$ cat src/rtl/uart_pkg.sv
// Shared types and helpers for the UART transmit-side queue.
package uart_pkg;

   localparam int DATA_W_DFLT = 8;

   typedef enum logic [1:0] {
      IDLE = 2'd0,
      LOAD = 2'd1,
      WAIT = 2'd2,
      GAP  = 2'd3
   } tx_queue_state_t;

   // Width needed to hold the values 0..depth inclusive.
   function automatic int count_w(input int depth);
      return $clog2(depth) + 1;
   endfunction

endpackage

$ cat src/rtl/uart_sync_fifo.sv
// Synchronous FIFO with separate occupancy counter; rejects pushes while full.
module uart_sync_fifo
   import uart_pkg::*;
#(
   parameter int DEPTH  = 16,
   parameter int DATA_W = DATA_W_DFLT
) (
   input  logic                      clk,
   input  logic                      rst_n,
   input  logic                      push,
   input  logic                      pop,
   input  logic [DATA_W-1:0]         wr_data,
   output logic [DATA_W-1:0]         rd_data,
   output logic [count_w(DEPTH)-1:0] count,
   output logic                      full,
   output logic                      empty
);

   localparam int AW = $clog2(DEPTH);
   localparam int CW = count_w(DEPTH);

   logic [DATA_W-1:0] mem [DEPTH];
   logic [AW-1:0]     wr_ptr;
   logic [AW-1:0]     rd_ptr;
   logic              do_push;
   logic              do_pop;

   assign full    = (count == CW'(DEPTH));
   assign empty   = (count == '0);
   assign do_push = push && !full;
   assign do_pop  = pop && !empty;
   assign rd_data = mem[rd_ptr];

   always_ff @(posedge clk) begin
      if (do_push) begin
         mem[wr_ptr] <= wr_data;
      end
   end

   // Pointers wrap naturally because DEPTH is a power of two.
   always_ff @(posedge clk or negedge rst_n) begin
      if (!rst_n) begin
         wr_ptr <= '0;
         rd_ptr <= '0;
         count  <= '0;
      end else begin
         if (do_push) wr_ptr <= wr_ptr + 1'b1;
         if (do_pop)  rd_ptr <= rd_ptr + 1'b1;
         case ({do_push, do_pop})
            2'b10:   count <= count + 1'b1;
            2'b01:   count <= count - 1'b1;
            default: count <= count;
         endcase
      end
   end

endmodule

$ cat src/rtl/uart_tx_queue.sv
// Byte queue feeding the UART transmitter: one EN strobe per byte, next byte after tx_done.
// Optional inter-frame idle gap enabled by defining UART_TX_QUEUE_GAP_EN.
//
// state | meaning
// IDLE  | nothing in flight; pops the head byte into DataIN when the queue is non-empty
// LOAD  | EN high for this single cycle
// WAIT  | transmitter busy with DataIN; waits for tx_done
// GAP   | counts GAP_TICKS baud ticks before allowing the next frame
module uart_tx_queue
   import uart_pkg::*;
#(
   parameter int DEPTH     = 16,
   parameter int DATA_W    = DATA_W_DFLT,
   parameter int GAP_TICKS = 2
) (
   input  logic                      CLK,
   input  logic                      Reset,
   input  logic                      wr_en,
   input  logic [DATA_W-1:0]         wr_data,
   input  logic                      ovf_clr,
   input  logic                      tx_done,
   input  logic                      BaudTick,
   output logic                      full,
   output logic                      empty,
   output logic [count_w(DEPTH)-1:0] count,
   output logic                      overflow,
   output logic                      busy,
   output logic                      EN,
   output logic [DATA_W-1:0]         DataIN
);

   tx_queue_state_t   state;
   tx_queue_state_t   state_nxt;
   logic              pop;
   logic [DATA_W-1:0] head;

   uart_sync_fifo #(
      .DEPTH  (DEPTH),
      .DATA_W (DATA_W)
   ) u_fifo (
      .clk     (CLK),
      .rst_n   (Reset),
      .push    (wr_en),
      .pop     (pop),
      .wr_data (wr_data),
      .rd_data (head),
      .count   (count),
      .full    (full),
      .empty   (empty)
   );

`ifdef UART_TX_QUEUE_GAP_EN
   localparam int GW = count_w(GAP_TICKS);
   logic [GW-1:0] gap_cnt;
   logic          gap_tc;

   // Terminal count: the tick that brings the down-counter from 1 to 0 ends the gap.
   assign gap_tc = BaudTick && (gap_cnt <= GW'(1));

   always_ff @(posedge CLK or negedge Reset) begin
      if (!Reset) begin
         gap_cnt <= '0;
      end else if (state == WAIT && tx_done) begin
         gap_cnt <= GW'(GAP_TICKS);
      end else if (state == GAP && BaudTick && gap_cnt != '0) begin
         gap_cnt <= gap_cnt - 1'b1;
      end
   end
`else
   localparam int unused_gap_ticks = GAP_TICKS;
   logic unused_baud;
   assign unused_baud = BaudTick;
`endif

   always_comb begin
      state_nxt = state;
      pop       = 1'b0;
      case (state)
         IDLE: begin
            if (!empty) begin
               state_nxt = LOAD;
               pop       = 1'b1;
            end
         end
         LOAD: state_nxt = WAIT;
         WAIT: begin
            if (tx_done) begin
`ifdef UART_TX_QUEUE_GAP_EN
               state_nxt = (GAP_TICKS == 0) ? IDLE : GAP;
`else
               state_nxt = IDLE;
`endif
            end
         end
`ifdef UART_TX_QUEUE_GAP_EN
         GAP: begin
            if (gap_tc) state_nxt = IDLE;
         end
`endif
         default: state_nxt = IDLE;
      endcase
   end

   always_ff @(posedge CLK or negedge Reset) begin
      if (!Reset) begin
         state  <= IDLE;
         DataIN <= '0;
      end else begin
         state <= state_nxt;
         if (pop) DataIN <= head;
      end
   end

   // A rejected push sets the flag even when a clear arrives in the same cycle.
   always_ff @(posedge CLK or negedge Reset) begin
      if (!Reset) begin
         overflow <= 1'b0;
      end else if (wr_en && full) begin
         overflow <= 1'b1;
      end else if (ovf_clr) begin
         overflow <= 1'b0;
      end
   end

   assign EN   = (state == LOAD);
   assign busy = (state != IDLE);

endmodule

$ cat config.mk
export PLATFORM = asap7
export DESIGN_NAME = uart_tx_queue
export DESIGN_NICKNAME = d
export VERILOG_FILES = /design/src/rtl/uart_pkg.sv /design/src/rtl/uart_sync_fifo.sv /design/src/rtl/uart_tx_queue.sv
export SDC_FILE = /design/constraint.sdc
export NUM_CORES = 1
export LEC_CHECK = 0
export CAP_MARGIN = 15
export CORE_UTILIZATION = 40
export CORNER = WC
export CTS_CLUSTER_DIAMETER = 40
export DETAILED_ROUTE_END_ITERATION = 7
export DONT_BUFFER_PORTS = 1
export PLACE_DENSITY_LB_ADDON = 0.05
export REMOVE_ABC_BUFFERS = 1
export SYNTH_ARGS = -nofsm -noshare
export SYNTH_HDL_FRONTEND = slang
export SYNTH_SLANG_ARGS = --single-unit
$ cat constraint.sdc
# times in ps, capacitances in fF
create_clock -name CLK -period 550 [get_ports CLK]
set_input_delay 110 -clock CLK [delete_from_list [all_inputs] [get_ports CLK]]
set_output_delay 110 -clock CLK [all_outputs]
set_load 0.5 [all_outputs]
# Word-level counts from Yosys, hierarchy flattened
# Memory sizes are Yosys's and may differ from the RTL's. A register that Yosys moved wholly into a read port is not among the register bits.
# Index checks and enable logic that the tools add are counted.
[totals]
reg_bits = 16
mem_bits_rw = 128
out_inout_bits = 18
wordCells = 39
n_memories = 1
[memory_table]
columns = ["name", "words", "word_bits", "read_ports", "rd_clocked_by_memory_dff", "write_ports", "line", "text"]
rows = [
  ["u_fifo.mem", 16, 8, 1, 1, 1, "uart_sync_fifo.sv:22", "logic [DATA_W-1:0] mem [DEPTH];"],
]
[op_classes]
add_sub_neg = 4
eq_ne = 7
mux = 10
n_reduce_logical = 12
[ops]
columns = ["operator", "count"]
rows = [
  ["$pmux W5 S2", 1],
  ["$add A4 B1 Y4 const B", 2],
  ["$mux W1", 6],
  ["$pmux W2 S3", 1],
  ["$reduce_bool A2 Y1", 3],
  ["$add A5 B1 Y5 const B", 1],
  ["$eq A5 B5 Y1 const B", 1],
  ["$logic_not A5 Y1", 1],
  ["$sub A5 B1 Y5 const B", 1],
  ["$eq A2 B1 Y1 const B", 2],
  ["$eq A2 B2 Y1 const B", 2],
  ["$mux W2", 2],
  ["$ne A2 B2 Y1 const B", 2],
  ["$logic_and A1 B1 Y1", 3],
  ["$logic_not A1 Y1", 3],
  ["$logic_not A2 Y1", 1],
  ["$reduce_and A2 Y1", 1],
]

# Longest topological paths before layout
# Gate-level depths: netlist (run 1).
[logic_depth]
word_depth = 6
ltp_mapped = 9
ltp_nobuf = 8

# By module
# From an unflattened synthesis (run 1), not the netlist that was laid out.
[unflattened]
cells_unflattened = 807
hier_area_um2 = 106.580
[by_module_without_submodules]
columns = ["module", "n_inst", "cells_per_inst", "area_per_inst_um2", "seq_area_each_um2"]
rows = [
  ["uart_sync_fifo", 1, 759, 99.246, 42.253],
  ["uart_tx_queue", 1, 48, 7.334, 4.170],
]

# Least setup slack after synthesis (run 1)
# Ideal clock, no wire load.
[synth_path]
path_kind = "register to register"
from = "register u_fifo.count[2]"
to = "register u_fifo.count[2]"
setup_ps = 34.5
arrival_time_ps = 465.0
required_time_ps = 515.5
setup_slack_ps = 50.5
stages_incl_launch_ff = 10
path_buffers = 1
synth_period_minus_slack_ps = 499.5
path_cell_list = "DFFASRHQNx1 -> AND4x2 -> NAND2x1 -> OA211x2 -> BUFx2 -> FAx1 -> INVx1 -> AND3x1 -> AO21x1 -> XNOR2x2"
[synth_via]
elab_chain_cells = 6
[synth_lines]
columns = ["item", "line", "text"]
rows = [
  ["start: declaration", "uart_sync_fifo.sv:14", "output logic [count_w(DEPTH)-1:0] count,"],
  ["start signal: assignment", "uart_sync_fifo.sv:50", "2'b10: count <= count + 1'b1;"],
  ["start signal: assignment", "uart_sync_fifo.sv:51", "2'b01: count <= count - 1'b1;"],
  ["start signal: assignment", "uart_sync_fifo.sv:52", "default: count <= count;"],
  ["$logic_not A5 Y1", "uart_sync_fifo.sv:29", "assign empty = (count == '0);"],
  ["$mux W1", "uart_tx_queue.sv:80", "if (!empty) begin"],
  ["$mux W1", "uart_tx_queue.sv:78", "case (state)"],
  ["$logic_and A1 B1 Y1", "uart_sync_fifo.sv:31", "assign do_pop = pop && !empty;"],
  ["$eq A2 B1 Y1 / $eq A2 B2 Y1 (equally long branches)", "uart_sync_fifo.sv:49", "case ({do_push, do_pop})"],
  ["$pmux W5 S2 / $reduce_bool A2 Y1 (equally long branches)", "n/a", ""],
]
# Parallel ways exist; a longest one is shown, timed or not.
# A chain may end at the register's enable or synchronous reset.

# Final worst setup path (run 1)
[layout_path]
from = "register u_fifo.count[0]"
to = "register u_fifo.count[2]"
# The elaborated chain is that of the path after synthesis.

==> flow_summary.toml, run 1 <==
[pwr]
power.static_leakage_nw = 1117
power-per-cell-area_mw_per_mm2 = 13790
p_clk_share_pct = 17.4
totalPowerFinal_mw = 1.528
switching_share_pct = 32.95
seqPwrFrac_pct = 40.0
p_switching_mw = 0.5034
ir_drop_mv = 4.515
intPower_mw = 1.023
combPwrFrac_pct = 42.6

[detailed_routing]
vias_per_cell = 7.227
total_via_count_after_detailed_routing = 6533
drt_first_iter_violations = 87
post-route-drc-count = 0
firstDrtPassIters = 4
route.final.wire_length_um = 2136
route.antenna.remaining_nets = 0
avgRoutedWirePerCell_um = 2.363

[clock_tree]
clkLatencyLatePin_ps = 128
clock_pin_slew_of_the_registers_on_the_worst_case_setup_and_hold_paths_ps = 26
tritoncts = "built"
ctsHtreeMaxLevel = 4
tritoncts.num_buffers = 17
cts.sink_count = 152
ctsLongestPathBuffers = 2
postCtsSetupBuffers = 0
clk_root_buffer_cell = "BUFx4_ASAP7_75t_R"

[die]
design.core.area_um2 = 255.5
die_w_um = 18.09
fp.dieH_um = 18.09
initial_core_utilization_pct = 40.55
die_area_um2 = 327.4
io_pins = 32
placement_rows = 59

[worst_setup_path]
reg2reg_from = "u_fifo.count[0]$_DFFE_PN0P_"
timing.setup.critical_path_class = "reg2reg"
cp_startpoint = "u_fifo.count[0]$_DFFE_PN0P_"
element_type_at_the_critical_path_end = "register"
worst_ep_required_time_ps = 644
setup.worst_path.start_class = "register"
critical_path_arrival_ps = 603
critPathMaxFanout = 7

[sta]
fin_hold_ws_ps = 11.49
final.setup_skew_ps = 12.46
finalSetupViolations = 0
final_critical_path_setup_slack_ps = 41.17
timing.final.max_slew_violations = 0
fmaxAchievable_ghz = 1.965
rsz_0062_raised_after_global_routing = "no"
fin_crit_ps = 508.8
finalHoldViolCount = 0
slew_headroom_pct = 37.51
timing_worst_slew_pin_value_ps = 200.0
setup-tns-final_ps = 0
fin_crit_sh_pct = 92.52

[synthesis]
share_of_the_yosys_chip_area_belonging_to_registers_pct = 44.81
yosysWarningCount = 1
postSynthCellCount = 763
synth_area_per_cell_um2 = 0.1358
synth.distinct_cells = 30
postSynthRegisterBits = 152
synth_area_um2 = 103.6

[placed_design]
dp_hpwl_um = 1373
post_dp_cell_area_um2 = 104.0
placed_cells_incl_taps = 860
placement.setup.worst_slack_ps = 52.13
port_buffers = 0
finalWeightedCongestion = 0.5399

[cells_and_area]
diodes = 0
num-fill-cells = 1279
final-seq-area_um2 = 46.42
nNetsFinal = 788
layout-area-overhead-vs-synth_pct = 6.910
post_route_cells_drive_above_1_share_pct = 23.03
layoutNonFillerInstCount = 904
multiInputGateArea_um2 = 49.75
utilization_pct = 43.35
finish.instance_area_um2 = 110.8

[global_route]
grt_remaining_overflow = 0
largest_net_degree_at_the_start_of_global_routing = 34
grt_first_pass_wirelength_um = 3213
vias_in_the_first_global_route = 5769
grt_usage_pct = 7.968

[run]
max_cap_violations = 0

[min_path]
worstHoldPathType = "in2async"

[status]
run_status = "finished, final reports clean"
## synth_stat cells, drive strengths merged
master / count / area, um^2
AO21: 179 / 15.80
AND2: 57 / 4.986
OAI21: 1 / 0.1166
AND4: 13 / 1.400
OAI22: 8 / 1.166
AO32: 3 / 0.3499
AND3: 7 / 0.6124
OR3: 10 / 0.8748
INV: 46 / 2.027
AOI21: 2 / 0.2333
OR2: 9 / 0.7873
AOI22: 8 / 1.166
DFFHQN: 128 / 37.32
FA: 1 / 0.2041
TIEHI: 1 / 0.04374
XNOR2: 12 / 1.925
OA211: 17 / 1.983
NAND2: 18 / 1.575
AOI211: 2 / 0.3499
AND5: 8 / 2.333
NOR2: 132 / 11.55
BUF: 61 / 5.365
AO221: 16 / 2.333
DFFASRHQN: 24 / 9.098
## path summary, 6_finish.rpt
path                            depth (start not counted)  slack, ps                           end
worst max-delay path                                    8         41   u_fifo.count[2]$_DFFE_PN0P_
worst min-delay path                                    1         11   u_fifo.count[0]$_DFFE_PN0P_
worst max register to register                          8         41   u_fifo.count[2]$_DFFE_PN0P_
worst min register to register                          1         89          state[1]$_DFFE_PN0P_
max in group asynchronous                               1        480  u_fifo.wr_ptr[3]$_DFFE_PN0P_
min in group CLK                                        3         18          state[1]$_DFFE_PN0P_
## area by class of cell
| cell class | count | area share [%] |
|---|---|---|
| clock buffers | 23 | 4.515 |
| clock inverters | 9 | 0.8161 |
| inverters | 46 | 1.843 |
| multi-input cells | 503 | 44.91 |
| flip-flops and latches | 152 | 41.91 |
| well taps | 118 | 3.106 |
| tie cells | 24 | 0.9477 |
| repair buffers | 29 | 1.948 |
## layout by cell type, fill, tap and decap left out, types with 17 or more instances in the layout
| cell type | synthesis | layout |
|---|---|---|
| AO21x1_ASAP7_75t_R | 169 | 169 |
| NOR2x1_ASAP7_75t_R | 132 | 132 |
| DFFHQNx1_ASAP7_75t_R | 128 | 128 |
| AND2x2_ASAP7_75t_R | 57 | 57 |
| INVx1_ASAP7_75t_R | 45 | 44 |
| BUFx2_ASAP7_75t_R | 46 | 28 |
| DFFASRHQNx1_ASAP7_75t_R | 24 | 24 |
| TIEHIx1_ASAP7_75t_R | 1 | 24 |
| NAND2x1_ASAP7_75t_R | 18 | 18 |
| OA211x2_ASAP7_75t_R | 17 | 17 |
## worst max-delay path, cell delays in order (launching register included)
cell and delay (ps):
DFFASRHQNx1_ASAP7_75t_R 105, AND4x2_ASAP7_75t_R 81, NAND2x1_ASAP7_75t_R 23, OA211x2_ASAP7_75t_R 72, FAx1_ASAP7_75t_R 54, INVx1_ASAP7_75t_R 31, AND3x1_ASAP7_75t_R 29, AO21x1_ASAP7_75t_R 34
XNOR2x2_ASAP7_75t_R 43
## cells by family (layout without fill, tap and decap cells)
kind of cell,Yosys count,after routing,synth area share [%]
AOI/OAI and AO/OA,236,236,22.69
xor gates and xnor gates,12,12,1.858
adders and majority gates,1,1,0.1970
buffers and inverters,107,107,7.135
DFF,152,152,44.81
other,1,24,0.04222
and+or+nand+nor,254,254,23.28
## timing repair
action                                  4_1_cts  5_1_grt
hold endpoints to repair                    154        0
endpoints found under the setup margin        0        0
hold buffers                                 12        0
gates resized for setup                       0        0
## per-layer routing
| metal | vias up | wire (um) | track usage [%] |
|---|---|---|---|
| M7 | - | 0 | 0 |
| M6 | 0 | 0 | 0 |
| M5 | 0 | 27 | 1.445 |
| M4 | 22 | 129 | 1.951 |
| M3 | 233 | 993 | 15.39 |
| M2 | 3716 | 987 | 20.22 |
| M1 | 2562 | - | - |
## power groups by stage
| stage | clock [mW] | sequential [mW] | combinational [mW] |
|---|---|---|---|
| 5_1_grt | 0.277 | 0.620 | 0.686 |
| 3_5_place_dp | 0 | 0.620 | 0.647 |
| 3_3_place_gp | 0 | 0.619 | 0.642 |
| 6_report | 0.266 | 0.611 | 0.651 |
| 4_1_cts | 0.269 | 0.612 | 0.656 |
| 2_1_floorplan | 0 | 0.637 | 0.545 |
## state kept, by name, indices dropped and copies added (netlist names)
name and cells:
u_fifo.mem 128, DataIN 8, u_fifo.count 5, u_fifo.rd_ptr 4, u_fifo.wr_ptr 4, state 2
overflow 1
Power figures use the tool's default switching activity.
==> run 2: changes to the inputs <==
ABC_AREA = 1   (was not set)
REMOVE_ABC_BUFFERS = not set   (was 1)
==> flow_summary.toml, run 2 <==
[status]
run_status = "finished, final reports clean"

[synthesis]
synth_top_cell_by_area = "DFFHQNx1_ASAP7_75t_R"
synth.distinct_cells = 32
postSynthCellCount = 859
synthTopCellsByArea = "DFFHQNx1_ASAP7_75t_R 34%, AO21x1_ASAP7_75t_R 10%, OA21x2_ASAP7_75t_R 10%"
ys_async_sr_fraction_pct = 15.79
synth_flop_cell = "DFFHQNx1_ASAP7_75t_R"
yosysTopAreaCellShare_pct = 34.12
ys_top_cells_by_count = "130 x AO21x1_ASAP7_75t_R, 128 x DFFHQNx1_ASAP7_75t_R, 124 x NOR2x1_ASAP7_75t_R, 118 x INVx1_ASAP7_75t_R, 111 x OA21x2_ASAP7_75t_R"
share_of_the_yosys_chip_area_belonging_to_registers_pct = 42.43
synth_area_um2 = 109.4
yosysWarningCount = 1
postSynthRegisterBits = 152
synth_area_per_cell_um2 = 0.1274
yosys.cell_count.top_type = "AO21x1_ASAP7_75t_R"

[worst_setup_path]
critPathMaxFanout = 16
worst-r2r-cell-count = 8
critical_path_arrival_ps = 636
worst_ep_required_time_ps = 655
setup.worst_path.start_class = "register"
element_type_at_the_critical_path_end = "register"
cp_startpoint = "u_fifo.count[3]$_DFFE_PN0P_"
setup_slack_of_the_most_critical_reg_to_reg_path_ps = 20
timing.setup.critical_path_class = "reg2reg"
worst_setup_path_endpoint = "u_fifo.mem[1][4]$_DFFE_PP_"
r2r_end = "u_fifo.mem[1][4]$_DFFE_PP_"
reg2reg_from = "u_fifo.count[3]$_DFFE_PN0P_"

[placed_design]
finalWeightedCongestion = 0.5673
port_buffers = 0
dp_hpwl_um = 1618

[run]
max_cap_violations = 0

[clock_tree]
tritoncts = "built"
clkLatencyLatePin_ps = 128
cts.sink_count = 152
ctsHtreeMaxLevel = 4
postCtsSetupBuffers = 0
ctsLongestPathBuffers = 2
clk_root_buffer_cell = "BUFx4_ASAP7_75t_R"
clock_pin_slew_of_the_registers_on_the_worst_case_setup_and_hold_paths_ps = 26
tritoncts.num_buffers = 17

[sta]
fin_crit_ps = 530.2
fin_hold_ws_ps = 8.274
fin_crit_sh_pct = 96.40
final.setup_skew_ps = 9.209
finalHoldViolCount = 0
finalSetupViolations = 0
setup-tns-final_ps = 0
rsz_0062_raised_after_global_routing = "no"
fmaxAchievable_ghz = 1.886
slew_headroom_pct = 20.30
timing.final.max_slew_violations = 0
timing_worst_slew_pin_value_ps = 255.0

[die]
initial_core_utilization_pct = 41.01
die_area_um2 = 343.7
die_w_um = 18.54
placement_rows = 60
io_pins = 32
fp.dieH_um = 18.54
design.core.area_um2 = 266.8

[detailed_routing]
post-route-drc-count = 0
vias_per_cell = 7.024
drt_first_iter_violations = 184
total_via_count_after_detailed_routing = 7101
avgRoutedWirePerCell_um = 2.409
route.final.wire_length_um = 2436
route.antenna.remaining_nets = 0
firstDrtPassIters = 4

[global_route]
vias_in_the_first_global_route = 6420
grt_first_pass_wirelength_um = 3652
grt_usage_pct = 8.724
grt_remaining_overflow = 0
largest_net_degree_at_the_start_of_global_routing = 41

[cells_and_area]
final-seq-area_um2 = 46.42
reg_top3 = "u_fifo.mem x128, DataIN x8, u_fifo.count x5"
largest_register_ff_count = 128
post_route_cells_drive_above_1_share_pct = 25.25
layout-area-overhead-vs-synth_pct = 5.970
utilization_pct = 43.45
num-fill-cells = 1407
layout.cells.most_common = "AO21x1_ASAP7_75t_R"
multiInputGateArea_um2 = 49.92
diodes = 0
max_flop_register = "u_fifo.mem"
nNetsFinal = 894
mostFrequentLayoutCells = "130 x AO21x1_ASAP7_75t_R, 128 x DFFHQNx1_ASAP7_75t_R, 124 x NOR2x1_ASAP7_75t_R, 118 x INVx1_ASAP7_75t_R, 111 x OA21x2_ASAP7_75t_R"

[pwr]
power.static_leakage_nw = 1306
totalPowerFinal_mw = 1.470
power-per-cell-area_mw_per_mm2 = 12680
ir_drop_mv = 4.435

[min_path]
worstHoldPathType = "in2async"
[run 2: cell types whose count changed in the layout (fill, tap and decap cells not counted), moves of 12 or more]
| cell | delta |
|---|---|
| NAND2x1_ASAP7_75t_R | +37 |
| INVx1_ASAP7_75t_R | +74 |
| AO21x1_ASAP7_75t_R | -39 |
| OA21x2_ASAP7_75t_R | +111 |
| AND2x2_ASAP7_75t_R | -45 |
| OA211x2_ASAP7_75t_R | -12 |
| AOI21x1_ASAP7_75t_R | +17 |
[run 2: metrics by stage]
step | setup WS [ps] | std cells | cell area [um^2]
2_1_floorplan | 26.64 | 882 | 110.4
3_3_place_gp | 31.10 | 968 | 108.6
3_5_place_dp | 25.61 | 968 | 108.6
4_1_cts | 18.09 | 1011 | 115.9
5_1_grt | 1.417 | 1011 | 115.9
6_report | 19.83 | 1011 | 115.9
[run 2: worst min path at each step]
stage	endpoint	slack (ps)	cells past startpoint
after floorplan	DataIN[0]$_DFFE_PN0P_	82	0
after global placement	u_fifo.rd_ptr[0]$_DFFE_PN0P_	83	0
after detailed placement	u_fifo.rd_ptr[0]$_DFFE_PN0P_	83	0
after CTS	DataIN[6]$_DFFE_PN0P_	12	1
after global routing	DataIN[6]$_DFFE_PN0P_	7	1
final	DataIN[6]$_DFFE_PN0P_	8	1
[run 2: layout make-up]
type                    count  area share, %
multi-input cells         522          43.06
inverters                 120          4.552
well taps                 120          3.018
clock buffers              23          4.691
flip-flops and latches    152          40.04
clock inverters             8         0.8551
repair buffers             42          2.880
tie cells                  24         0.9054
[run 2: critical path, cell delays in order, from the launching register on]
cell and delay, ps:
DFFASRHQNx1_ASAP7_75t_R 128, AND2x4_ASAP7_75t_R 52, NAND2x2_ASAP7_75t_R 25, OAI21x1_ASAP7_75t_R 50
OR3x1_ASAP7_75t_R 74, OR3x1_ASAP7_75t_R 54, BUFx3_ASAP7_75t_R 55, NAND2x1_ASAP7_75t_R 28
OA21x2_ASAP7_75t_R 34
[run 2: logic make-up after synthesis]
family / count (synthesis) / share of synthesized area (%)
AO/OA/AOI/OAI: 293 / 26.35
XOR/XNOR: 10 / 1.466
adder cells (fa/ha/maj): 1 / 0.1866
buffers and inverters: 184 / 11.90
flip-flops: 152 / 42.43
other: 1 / 0.03998
AND/OR/NAND/NOR: 218 / 17.63
[run 2: repair_timing]
action / 4_1_cts / 5_1_grt
hold endpoints to repair: 73 / 0
hold buffers: 12 / 0
gates resized for setup: 0 / 0
[run 2: layer usage]
| layer | wire (um) | part of all wire, % | GRT usage, % |
|---|---|---|---|
| M7 | 0 | 0 | 0 |
| M5 | 42 | 1.7 | 1.714 |
| M2 | 1060 | 44 | 21.13 |
| M6 | 0 | 0 | 0 |
| M4 | 176 | 7.2 | 2.557 |
| M3 | 1156 | 47 | 17.20 |
[run 2: where the power goes]
group | internal (mW) | switching, mW | total (mW) | leakage [nW]
combinational | 0.320 | 0.322 | 0.643 | 729
sequential | 0.480 | 0.0646 | 0.545 | 449
clock | 0.173 | 0.110 | 0.282 | 128
